**config.mk**
```make
export PLATFORM = asap7
export DESIGN_NAME = branch_resolve_tracker
export DESIGN_NICKNAME = d
export VERILOG_FILES = /design/src/rtl/branch_resolve_tracker.sv
export SDC_FILE = /design/constraint.sdc
export NUM_CORES = 1
export LEC_CHECK = 0
export BUFFER_PORTS_ARGS = -buffer_cell BUFx2_ASAP7_75t_R
export CORE_MARGIN = 2
export CORE_UTILIZATION = 60
export CORNER = WC
export DETAILED_ROUTE_END_ITERATION = 10
export PLACE_DENSITY_LB_ADDON = 0.08
export SYNTH_ARGS = -nofsm -noshare
export SYNTH_HDL_FRONTEND = slang
export SYNTH_SLANG_ARGS = --single-unit
```
**constraint.sdc**
```tcl
# times in ps, capacitances in fF
create_clock -name clk -period 790 [get_ports clk]
set_input_delay 0 -clock clk [delete_from_list [all_inputs] [get_ports clk]]
set_output_delay 0 -clock clk [all_outputs]
set_load 0.5 [all_outputs]
```
**src/rtl/branch_resolve_tracker.sv**
```systemverilog
// ---------------------------------------------------------------------------
// branch_resolve_tracker
//
// In-order tracker for predicted branches. Fetch pushes each predicted
// branch {pc, pred, target}. EX resolves the oldest one. The tracker then
// trains the direction predictor, flags mispredictions with a redirect PC,
// and squashes younger wrong-path entries.
//
// Ports:
//   clk, rst_n        clock (rising edge), asynchronous active-low reset
//   push_valid/pc/pred/target   fetch-side record of a predicted branch
//   push_ready        count < DEPTH
//   res_valid/taken/target      EX resolution of the oldest branch
//   flush             external pipeline flush, highest priority
//   we_bp, update_res, write_pc predictor training port (1-cycle strobe)
//   mispredict, redirect_pc     redirect strobe and correct next fetch PC
//   count             entries in flight
//   err               push while full, or resolve while empty (1-cycle)
// ---------------------------------------------------------------------------
module branch_resolve_tracker #(
   parameter  int ADDR_WIDTH = 26,
   parameter  int DEPTH      = 4,
   localparam int PTR_WIDTH  = $clog2(DEPTH)
) (
   input  logic                  clk,
   input  logic                  rst_n,
   input  logic                  push_valid,
   input  logic [ADDR_WIDTH-1:0] push_pc,
   input  logic                  push_pred,
   input  logic [ADDR_WIDTH-1:0] push_target,
   output logic                  push_ready,
   input  logic                  res_valid,
   input  logic                  res_taken,
   input  logic [ADDR_WIDTH-1:0] res_target,
   input  logic                  flush,
   output logic                  we_bp,
   output logic                  update_res,
   output logic [ADDR_WIDTH-1:0] write_pc,
   output logic                  mispredict,
   output logic [ADDR_WIDTH-1:0] redirect_pc,
   output logic [PTR_WIDTH:0]    count,
   output logic                  err
);

   localparam logic [PTR_WIDTH:0] FULL_CNT = (PTR_WIDTH+1)'(DEPTH);

   logic [ADDR_WIDTH-1:0] pc_mem  [DEPTH];
   logic                  pred_mem[DEPTH];
   logic [ADDR_WIDTH-1:0] tgt_mem [DEPTH];

   logic [PTR_WIDTH-1:0]  head, tail;
   logic [PTR_WIDTH:0]    count_p0;

   logic                  we_bp_p1, update_res_p1, mispredict_p1, err_p1;
   logic [ADDR_WIDTH-1:0] write_pc_p1, redirect_pc_p1;

   logic [ADDR_WIDTH-1:0] head_pc, head_tgt, redirect_nxt;
   logic                  head_pred;
   logic                  full, res_fire, mis, squash, push_ok, err_nxt;
   logic [PTR_WIDTH:0]    count_nxt;

   // ---- stage p0: FIFO head lookup and event decode ----
   always_comb begin
      head_pc      = pc_mem[head];
      head_pred    = pred_mem[head];
      head_tgt     = tgt_mem[head];
      full         = (count_p0 == FULL_CNT);
      res_fire     = res_valid && (count_p0 != '0) && !flush;
      mis          = (res_taken != head_pred) ||
                     (res_taken && head_pred && (res_target != head_tgt));
      squash       = res_fire && mis;
      // A push alongside a mispredicting resolve is wrong-path: dropped, no err.
      push_ok      = push_valid && !full && !flush && !squash;
      err_nxt      = !flush && ((push_valid && full && !squash) ||
                                (res_valid && (count_p0 == '0)));
      redirect_nxt = res_taken ? res_target : head_pc + 1'b1;
      count_nxt    = count_p0 + {{PTR_WIDTH{1'b0}}, push_ok}
                              - {{PTR_WIDTH{1'b0}}, res_fire};
   end

   // Entry storage carries no reset; validity is tracked by head/tail/count.
   always_ff @(posedge clk) begin
      if (push_ok) begin
         pc_mem[tail]   <= push_pc;
         pred_mem[tail] <= push_pred;
         tgt_mem[tail]  <= push_target;
      end
   end

   always_ff @(posedge clk or negedge rst_n) begin
      if (!rst_n) begin
         head     <= '0;
         tail     <= '0;
         count_p0 <= '0;
      end else if (flush) begin
         head     <= '0;
         tail     <= '0;
         count_p0 <= '0;
      end else if (squash) begin
         head     <= head + 1'b1;
         tail     <= head + 1'b1;
         count_p0 <= '0;
      end else begin
         if (res_fire) head <= head + 1'b1;
         if (push_ok)  tail <= tail + 1'b1;
         count_p0 <= count_nxt;
      end
   end

   // ---- stage p1: registered predictor-update and redirect outputs ----
   always_ff @(posedge clk or negedge rst_n) begin
      if (!rst_n) begin
         we_bp_p1       <= 1'b0;
         update_res_p1  <= 1'b0;
         write_pc_p1    <= '0;
         mispredict_p1  <= 1'b0;
         redirect_pc_p1 <= '0;
         err_p1         <= 1'b0;
      end else begin
         we_bp_p1      <= res_fire;
         mispredict_p1 <= squash;
         err_p1        <= err_nxt;
         if (res_fire) begin
            update_res_p1 <= res_taken;
            write_pc_p1   <= head_pc;
         end
         if (squash) redirect_pc_p1 <= redirect_nxt;
      end
   end

   assign push_ready  = (count_p0 < FULL_CNT);
   assign count       = count_p0;
   assign we_bp       = we_bp_p1;
   assign update_res  = update_res_p1;
   assign write_pc    = write_pc_p1;
   assign mispredict  = mispredict_p1;
   assign redirect_pc = redirect_pc_p1;
   assign err         = err_p1;

endmodule

```
# Word-level counts from Yosys, hierarchy flattened
# Memory sizes are Yosys's and may differ from the RTL's.
# Cells that the tools add are included.
# totals
regBits	63
ramBits	212
input_bits	85
out_inout_bits	60
word_cells	53
memories	3
# memory_table
name	words	word_bits	read_ports	rd_clocked_by_memory_dff	wr	line	text
pc_mem	4	26	1	0	1	47	logic [ADDR_WIDTH-1:0] pc_mem [DEPTH];
tgt_mem	4	26	1	0	1	49	logic [ADDR_WIDTH-1:0] tgt_mem [DEPTH];
pred_mem	4	1	1	0	1	48	logic pred_mem[DEPTH];
# op_classes
add_sub_neg	5
n_lt_le_gt_ge	1
n_eq_ne	3
muxes	11
n_reduce_logical	21
# op_table
cell	count
26-bit by 1-bit adder with 26-bit output, second input constant	1
26-bit two-way mux	1
26-bit inequality test	1
1-bit logical AND	12
2-bit two-way mux	6
3-bit nonzero test	3
3-bit two-way mux	2
2-bit by 1-bit adder with 2-bit output, second input constant	2
3-bit by 1-bit adder with 3-bit output	1
3-bit equality test, second input constant	1
1-bit zero test	3
3-bit zero test	1
3-bit less-than comparator, second input constant	1
3-bit by 1-bit subtractor with 3-bit output	1
1-bit logical OR	2
1-bit two-way mux	2
1-bit inequality test	1

# Logic depth before layout (Yosys ltp)
# Gate-level depths: netlist of run 1.
# An unclocked memory read counts as a cell.
# logic_depth
ltp_word	11
depth_mapped	15
depth_no_buf	9

# Worst setup path after synthesis of run 1
# No wires, ideal clock.
# synth_path
kind	reg-to-reg
start	register head[1]
end	register redirect_pc_p1[23], in the netlist redirect_pc[23]
setup_ps	35.5
t_arrival_ps	672.5
setup_slack_ps	82.1
path_stages_with_launch	13
n_path_buf	3
path_cell_list	DFFASRHQNx1 -> INVx1 -> BUFx2 -> BUFx2 -> OA211x2 -> OA222x2 -> AND4x1 -> AND3x1 -> BUFx2 -> AND3x1 -> XNOR2x2 -> OA211x2 -> NOR2x1
# synth_between
elab_chain_cells	5
word_cells_on_any_way	11
classes_between	1 x add/sub; 2 x eq/ne; 1 x mux; 4 x reduce/logical; 3 x memory
# synth_rtl
item	line	text
start, declared	51	logic [PTR_WIDTH-1:0] head, tail;
start signal, assigned	100	head <= head + 1'b1;
start signal, assigned	104	if (res_fire) head <= head + 1'b1;
parallel branches: the longest is 5 deep, another holds memory read 4 x 26 bit	n/a	
end signal, assigned	127	if (squash) redirect_pc_p1 <= redirect_nxt;
end, declared	55	logic [ADDR_WIDTH-1:0] write_pc_p1, redirect_pc_p1;
# Several ways; the timed one is not identified.
# A chain may end at the register's enable or synchronous reset.

# Final worst setup path of run 1
# layout_path
start	register head[0]
end	memory tgt_mem[0][5]
# layout_between
elab_chain_cells	9
word_cells_on_any_way	12
classes_between	2 x eq/ne; 2 x mux; 6 x reduce/logical; 2 x memory
# layout_rtl
item	line	text
memory read 4 x 26 bit / memory read 4 x 1 bit (equally long branches)	n/a	
26-bit inequality test / 1-bit logical AND (equally long branches)	70	(res_taken && head_pred && (res_target != head_tgt));
1-bit logical AND	70	
1-bit logical OR (*)	69	mis = (res_taken != head_pred) ||
1-bit logical AND (*)	71	squash = res_fire && mis;
1-bit zero test (*)	73	push_ok = push_valid && !full && !flush && !squash;
1-bit logical AND (*)	73	
1-bit two-way mux (*)	83	if (push_ok) begin
1-bit two-way mux (implied by the code) (*)	86	tgt_mem[tail] <= push_target;
end, declared	49	
# Mark *: on every way between the ends. The rest lies on a longest branch, timed or not.

==> impl_metrics.tcl, run 1 <==
set metrics [dict create \
    status "finished clean" \
    portBuffers 144 \
    first_global_vias 15000 \
    synth_ff_type "DFFHQNx1" \
    crit_path_end_kind "flip-flop" \
    grt_max_degree 63 \
    yosysMostFrequentCell "INVx1" \
    synth_commonest_cells "INVx1 (285), OA21x2 (266), OR3x1 (231)" \
    firstDrtPassIters 4 \
    fmax_mhz 1270 \
    tightest_slew_ps 254 \
    setup_tns_ps 0 \
    postLayoutSetupSlackWorst_ps 5.58 \
    drt_iter0_drc 415 \
    tritoncts "done" \
    drc 0 \
    async_flop_share_pct 22.9 \
    num_vias 17000 \
    syn_area_sq_um 210 \
    finalWeightedCongestion 0.588 \
    cts-root-buf "BUFx4" \
    rows 68 \
    grt.total_usage_pct 12.0 \
    die-height_microns 22.7 \
    final_max_slew_viol_count 0 \
    maxSlewHeadroom_pct 20.7 \
    wl_mm 5.31 \
    post-place-ws_ps 8.61 \
    die_w_microns 22.7 \
    path_max_fanout 49 \
    overflow 0 \
    drive_gt1_share_pct 46.3 \
    cts_buffer_depth 3 \
    yosysUniqueCellTypes 36 \
    powerDensity_mw_per_mm2 5770 \
    vias_per_cell 7.31 \
    final_nets 2247 \
    grt_pass1_wl_mm 8.01 \
    synth_cells 1717 \
    ant_nets 0 \
    dp_hpwl_mm 3.53 \
    crit_required_ps 919 \
    antenna_cells 0 \
    wire_per_inst_microns 2.28 \
    ios 145 \
    finalCritPeriodShare_pct 99.3 \
    grt_setup_unrepaired "true" \
    r2r_slack_ps 6 \
    clock-sinks 275 \
    p_leak_uw 2.91 \
    synth.yosys.seq_area_share_pct 40.8 \
    synth_area_per_cell_sq_um 0.122 \
    cts_buffers 35 \
    finalSetupViolCount 0 \
    start_util_pct 61.4 \
    netlist_top_cells_area "DFFHQNx1 (29%), OA21x2 (13%), DFFASRHQNx1 (11%)" \
    ys_ff_latch 275 \
    clk_pin_slew_ps 22 \
    crit_type "reg2reg" \
    peakVddDrop_v 0.00174 \
    hold_path.class "in2async" \
    synth_top_area_share_pct 29.5 \
    hold_violations 0 \
    core_area_sq_um 342 \
    critical_path_arrival_ps 913 \
    fin_skew_ps 11.6 \
    syn_to_final_growth_pct 19.5 \
    yosysTopAreaCell "DFFHQNx1" \
    period_minus_slack_ps 784 \
    synth_warnings 1 \
    cap_violations 0 \
    die-area_sq_um 515 \
    cts.htree.levels 2 \
    worst_setup_path_start_kind "flip-flop" \
    clock_latency_ps 139 \
]
## path summary, 6_finish.rpt
kind | startpoint | to | depth (start not counted)
max | head[0]$_DFFE_PN0P_ | tgt_mem[0][5]$_DFFE_PP_ | 13
min | rst_n | redirect_pc[9]$_DFFE_PN0P_ | 5
max reg2reg | head[0]$_DFFE_PN0P_ | tgt_mem[0][5]$_DFFE_PP_ | 13
min reg2reg | pc_mem[0][21]$_DFFE_PP_ | pc_mem[0][21]$_DFFE_PP_ | 2
max in group asynchronous | rst_n | write_pc[11]$_DFFE_PN0P_ | 6
min in group clk | res_target[5] | redirect_pc[5]$_DFFE_PN0P_ | 7
## power breakdown
part	total, uW	internal [uW]	leakage [uW]	switching, uW
logic	564	317	1.95	245
clock network	256	143	0.142	113
registers	629	564	0.819	63.4
## area by class of cell
class                           count  area, sq um
Clock buffer                       60         8.03
Clock inverter                      1       0.0437
Fill cell                        1807         91.2
Inverter                          286         12.6
Multi-Input combinational cell   1027          102
Sequential cell                   275         85.7
Tap cell                          136         3.97
Tie cell                           63         2.76
Timing Repair Buffer              474         36.1
## stage by stage
step	total power, uW	utilization, %	instance area (sq um)	hold slack (ps)	cells
after detailed placement	1180	65.2	223	34.7	1993
final	1450	73.3	251	3.54	2322
after CTS	1440	73.3	251	0.0273	2321
after global placement	1170	65.2	223	34.2	1993
after floorplan	1070	-	213	-28.2	1779
after global routing	1490	73.3	251	0.0742	2322
## worst max-delay path, cell delays in order, from the launching register on
cell and delay [ps]:
DFFASRHQNx1 105, BUFx10 58, BUFx3 44, AND2x2 34, AO211x2 43, AND3x1 28
OR5x1 70, OR4x1 56, OR4x1 59, OA21x2 59, BUFx10 63, BUFx3 58
OR3x1 50, OA21x2 28
## timing repair
item / in CTS / in global routing
hold endpoints to repair: 282 / 0
hold buffers: 267 / 0
setup buffers: 0 / 1
resized for setup: 0 / 4
setup endpoints to repair: 0 / 161
## registers in the layout, summed over array words and instances (netlist names)
name,flops
mispredict,1
err,1
redirect_pc,26
pc_mem,104
write_pc,26
head,2
tgt_mem,104
pred_mem,4
count,3
tail,2
we_bp,1
update_res,1
## logic make-up after synthesis
kind of cell,count (synthesis),share of synthesized area [%]
AND/OR/NAND/NOR,559,24.3
AO/OA/AOI/OAI,439,22.0
buffers and inverters,414,10.7
flip-flops,275,40.8
XOR/XNOR,29,2.22
other,1,0.0208
## layer usage
| layer | GRT usage, % | part of all wire (%) | wire, microns | up-vias |
|---|---|---|---|---|
| M1 | - | - | - | 6457 |
| M2 | 30.0 | 37 | 1960 | 9118 |
| M3 | 23.4 | 46 | 2440 | 1292 |
| M4 | 2.90 | 14 | 760 | 103 |
| M5 | 2.32 | 2.7 | 143 | 0 |
| M6 | 0 | 0 | 0 | 0 |
| M7 | 0 | 0 | 0 | - |
## placed cells by master (no fill, tap or decap), drive strengths merged, types with 2 or more instances in the layout
cell type and count:
AND2 44, AND3 40, AND4 3, AO21 69
AO211 4, AOI21 9, BUF 534, DFFASRHQN 63
DFFHQN 212, INV 287, NAND2 95, NAND3 3
NOR2 65, NOR3 13, OA21 266, OA211 74
OA22 2, OA222 3, OAI21 6, OAI22 3
OR2 46, OR3 231, OR4 14, OR5 4
TIEHI 63, XNOR2 21, XOR2 8
(Power assumes the default switching activity.)
==> run 2, diff against run 1 <==
- PLACE_DENSITY: default -> 0.82
- PLACE_DENSITY_LB_ADDON: 0.08 -> default
==> run 2 against run 1 <==
Effect of this change:
- clock skew fell by 1.8 ps
- global-route usage barely moved
- critical endpoint is now pc_mem[0][5]$_DFFE_PP_
- hold slack improved by 1.2 ps
==> impl_metrics.tcl, run 2 (synthesis results as in run 1) <==
set metrics [dict create \
    status "finished clean" \
    clk_pin_slew_ps 23 \
    syn_to_final_growth_pct 20.8 \
    powerDensity_mw_per_mm2 5810 \
    firstDrtPassIters 5 \
    tritoncts "done" \
    use_m2_pct 29.1 \
    critical_path_arrival_ps 906 \
    hp-start "push_target[4]" \
    final_cell_mix "BUFx2 (463), INVx1 (283), OA21x2 (267), OR3x1 (231), DFFHQNx1 (212)" \
    r2r_cells 13 \
    r2r_slack_ps 12 \
    peakVddDrop_v 0.00178 \
    m3_length_mm 2.50 \
    grt.total_usage_pct 12.0 \
    drive_gt1_share_pct 46.8 \
    final_max_slew_viol_count 0 \
    die-height_microns 22.7 \
    r2r-end "pc_mem[0][5]$_DFFE_PP_" \
    layout_commonest_cell "BUFx2" \
    ios 145 \
    final_nets 2260 \
    finalWeightedCongestion 0.610 \
    crit_path_end_kind "flip-flop" \
    num_vias 17200 \
    cts_buffer_depth 3 \
    n_fill_cell 1656 \
    start_util_pct 61.4 \
    fin_skew_ps 9.83 \
    hold-path-cell-count 6 \
    path_max_fanout 33 \
    die-area_sq_um 515 \
    worst_setup_path_start_kind "flip-flop" \
    core_area_sq_um 342 \
    wl_m2_mm 1.83 \
    maxSlewHeadroom_pct 13.3 \
    hold_violations 0 \
    first_global_vias 15200 \
    hold_path.class "in2reg" \
    grt_max_degree 85 \
    drc 0 \
    crit_required_ps 918 \
    portBuffers 144 \
    tightest_slew_ps 277 \
    drt_iter0_drc 428 \
    fmax_mhz 1280 \
    r2r-start "head[0]$_DFFE_PN0P_" \
    period_minus_slack_ps 778 \
    postLayoutSetupSlackWorst_ps 11.8 \
    setup_tns_ps 0 \
    clock-sinks 275 \
    grt_pass1_wl_mm 8.02 \
    finalCritPeriodShare_pct 98.5 \
    vias_per_cell 7.37 \
    busiest_layer "M2" \
    cts_buffers 34 \
    wire_per_inst_microns 2.28 \
    crit_type "reg2reg" \
    whs_endpoint "tgt_mem[0][4]$_DFFE_PP_" \
    dp_hpwl_mm 3.45 \
    overflow 0 \
    p_leak_uw 2.98 \
    antenna_cells 0 \
    clock_latency_ps 139 \
    post-place-ws_ps 10.6 \
    wl_m4_microns 836 \
    wl_mm 5.34 \
    cts.htree.levels 2 \
    cts-root-buf "BUFx4" \
    grt_util_m4_pct 3.02 \
    grt_setup_unrepaired "true" \
    finalSetupViolCount 0 \
    cap_violations 0 \
    grtUsagem3_pct 23.7 \
    biggestRegsByFlops "pc_mem (104), tgt_mem (104)" \
    ant_nets 0 \
    die_w_microns 22.7 \
    rows 68 \
    total_power_uw 1470 \
]
run 2: repair_timing:
| action | in CTS | in global routing |
|---|---|---|
| gates resized for setup | 0 | 5 |
| setup buffers | 0 | 4 |
| hold buffers | 262 | 21 |
| endpoints found under the hold margin | 278 | 53 |
| endpoints found under the setup margin | 0 | 229 |
run 2: layer usage:
metal	up-vias	part of all wire, %
M1	6487	-
M2	9155	34
M3	1431	47
M4	146	16
M5	0	3.2
M6	0	0
M7	-	0
run 2: stage by stage:
stage,hold slack (ps),utilization (%),area [sq um],instances
3_3_place_gp,28.7,65.3,223,1987
5_1_grt,0.198,74.1,253,2337
6_report,4.76,74.1,253,2337
3_5_place_dp,29.5,65.3,223,1987
2_1_floorplan,-28.2,-,213,1779
4_1_cts,0.0769,73.5,251,2311
run 2: layout make-up:
| cell class | instances | area, sq um | area share [%] |
|---|---|---|---|
| tap | 136 | 3.97 | 1.56 |
| clock buffer | 62 | 8.86 | 3.50 |
| multi-input combinational | 1028 | 102 | 40.2 |
| tie | 63 | 2.76 | 1.09 |
| sequential | 275 | 85.7 | 33.8 |
| inverter | 286 | 12.6 | 4.96 |
| timing repair buffer | 487 | 37.8 | 14.9 |
run 2: worst max-delay path by stage:
stage	startpoint	to	cells after the start
after floorplan	head[1]$_DFFE_PN0P_	redirect_pc[23]$_DFFE_PN0P_	12
after global placement	head[0]$_DFFE_PN0P_	redirect_pc[0]$_DFFE_PN0P_	13
after detailed placement	head[0]$_DFFE_PN0P_	redirect_pc[0]$_DFFE_PN0P_	12
after CTS	head[0]$_DFFE_PN0P_	redirect_pc[0]$_DFFE_PN0P_	12
after global routing	head[0]$_DFFE_PN0P_	pc_mem[3][5]$_DFFE_PP_	13
final	head[0]$_DFFE_PN0P_	pc_mem[0][5]$_DFFE_PP_	13
run 2: worst max-delay path, stage by stage, from the launching register on:
cell and delay, ps:
DFFASRHQNx1 100, BUFx6f 45, BUFx6f 42, AND2x2 38, AO21x1 39, AND3x1 29
OR4x1 62, OR4x1 68, OR5x1 85, OA21x2 63, BUFx6f 49, BUFx10 53
OR3x1 50, OA21x2 29
run 2: power breakdown:
group          internal [uW]  switching (uW)
combinational            319             248
clock                    161             115
sequential               564            64.0
==> run 3, diff against run 2 <==
- GPL_TIMING_DRIVEN: default -> 0
==> run 3 against run 2 <==
Effect of this change:
- worst setup slack got worse by 3.7 ps
- fmax fell by 0.48%
- hold slack got worse by 1.4 ps
- critical path type unchanged
- sequential share of layout area fell by 0.71 points
- sequential power barely moved
- via count rose by 6.6%
- clock-buffer cell count fell by 5
- global-route usage rose by 1.9 points
- final area rose by 2.1%
- largest power group unchanged
- flip-flop and latch count did not move
- final cell count rose by 4.1%
==> impl_metrics.tcl, run 3 (synthesis results as in run 1) <==
set metrics [dict create \
    status "finished clean" \
    crit_required_ps 903 \
    drc 0 \
    cts_buffers 34 \
    grt_max_degree 33 \
    clk_pin_slew_ps 23 \
    dp_hpwl_mm 4.17 \
    final_nets 2358 \
    rows 68 \
    grt.total_usage_pct 13.9 \
    clock-sinks 275 \
    antenna_cells 0 \
    overflow 0 \
    wire_per_inst_microns 2.51 \
    die-area_sq_um 515 \
    cts_buffer_depth 3 \
    period_minus_slack_ps 782 \
    p_leak_uw 3.08 \
    cp_cell_sequence "BUFx4f > INVx2 > BUFx2 > AO21x1 > NOR3x1 > OR4x1 > OR4x1 > OR4x1 > OA21x2 > BUFx6f > NOR2x2 > BUFx2 > OA21x2" \
    crit_path_start "head[0]$_DFFE_PN0P_" \
    fin_cells 2432 \
    regArea_sq_um 85.7 \
    ios 145 \
    biggestRegsByFlops "pc_mem (104), tgt_mem (104)" \
    wl_mm 6.11 \
    hold_path.class "in2reg" \
    cts.htree.levels 2 \
    powerDensity_mw_per_mm2 5630 \
    cts-root-buf "BUFx4" \
    maxSlewHeadroom_pct 58.3 \
    syn_to_final_growth_pct 23.3 \
    power.switching_uw 435 \
    power_frac_comb_pct 39.9 \
    n_fill_cell 1660 \
    pwr-share-clk_pct 17.0 \
    drive_gt1_share_pct 49.1 \
    die_w_microns 22.7 \
    hold_violations 0 \
    tightest_slew_ps 134 \
    finalSetupViolCount 0 \
    final_cell_mix "BUFx2 (549), INVx1 (285), OA21x2 (266), OR3x1 (231), DFFHQNx1 (212)" \
    fin_skew_ps 12.7 \
    firstDrtPassIters 4 \
    drt_iter0_drc 440 \
    hp-start "push_target[18]" \
    path_buf_inv 5 \
    grt_pass1_wl_mm 9.00 \
    postLayoutSetupSlackWorst_ps 8.03 \
    multi_input_comb_area_sq_um 102 \
    ant_nets 0 \
    start_util_pct 61.4 \
    portBuffers 144 \
    placedCellCount 2061 \
    finalCritPeriodShare_pct 99.0 \
    layout_commonest_cell "BUFx2" \
    first_global_vias 16100 \
    core_area_sq_um 342 \
    critical_path_arrival_ps 895 \
    num_vias 18400 \
    worst_setup_path_start_kind "flip-flop" \
    fmax_mhz 1280 \
    tritoncts "done" \
    p_int_uw 1020 \
    vias_per_cell 7.55 \
    cp_top_family "buffers and inverters" \
    cp_slowest_cell "DFFASRHQNx1" \
    path_max_fanout 10 \
    switching_share_pct 29.8 \
    crit_type "reg2reg" \
    cpPeakStageDelay_ps 94 \
    r2r-start "head[0]$_DFFE_PN0P_" \
    post-place-ws_ps -27.4 \
    die-height_microns 22.7 \
    crit_top_cell "OR4x1" \
    crit_path_end_kind "flip-flop" \
    cap_violations 0 \
    finalWeightedCongestion 0.632 \
    peakVddDrop_v 0.00188 \
    clock_latency_ps 141 \
    final_max_slew_viol_count 0 \
    p_seq_share_pct 43.1 \
]
run 3: changes by cell type in the layout (fill, tap and decap cells not counted), moves of 2 or more:
cell	before	now
AO21x1	69	65
AO21x2	0	4
BUFx10	6	0
BUFx16f	0	2
BUFx2	463	549
BUFx3	8	38
BUFx4f	5	16
BUFx5	4	0
BUFx6f	23	2
BUFx8	32	30
INVx1	283	285
run 3: repair_timing:
item / in CTS / in global routing
endpoints found under the setup margin: 225 / 224
hold endpoints to repair: 311 / 12
gates resized for setup: 4 / 37
setup buffers: 1 / 1
pin swaps: 0 / 1
cloned: 0 / 0
hold buffers: 302 / 8
run 3: per-stage QoR:
stage	utilization (%)	power (uW)	setup TNS [ps]	hold WS [ps]	cell area (sq um)
global placement	66.4	1180	-3705	32.0	227
global route	75.7	1500	-2.75	0.868	259
detailed placement	66.6	1180	-4011	-5.08	228
CTS	75.3	1440	0	0.0253	258
finish	75.7	1460	0	3.33	259
floorplan	-	1070	0	-28.2	213
run 3: routing by layer:
layer,vias to the layer above,wire [microns],track usage (%)
M1,6678,-,-
M2,9685,2020,32.7
M3,1815,2860,28.2
M4,173,1020,3.38
M5,6,205,3.09
M6,2,2,0
M7,-,1,0
run 3: power groups by stage:
stage               logic [uW]  clock network (uW)  registers, uW
finish                     582                 248            629
floorplan                  437                   0            631
detailed placement         546                   0            638
global placement           539                   0            636
global route               605                 257            636
CTS                        570                 246            628
run 3: area by class of cell:
type                       instances  area share, %
clock buffer                      57           2.92
timing repair buffer             458           13.1
sequential                       275           33.1
tap                              136           1.53
buffer                           128           4.07
clock inverter                     2         0.0451
tie                               63           1.06
multi-input combinational       1027           39.3
inverter                         286           4.84
run 3: worst paths after layout:
path | endpoint | slack [ps] | depth (start not counted)
setup / recovery | pc_mem[2][18]$_DFFE_PP_ | 8 | 13
hold reg to reg | pc_mem[3][20]$_DFFE_PP_ | 101 | 2
setup reg to reg | pc_mem[2][18]$_DFFE_PP_ | 8 | 13
hold / removal | tgt_mem[2][18]$_DFFE_PP_ | 3 | 6
max in group asynchronous | write_pc[16]$_DFFE_PN0P_ | 676 | 9
min in group asynchronous | redirect_pc[9]$_DFFE_PN0P_ | 24 | 8
run 3: worst register-to-register path: cells and delay by family (launching register included):
family | cells | stage delay [ps]
AOI/OAI and AO/OA | 3 | 154
buffers and inverters | 5 | 256
DFF | 1 | 94
and+or+nand+nor | 5 | 251
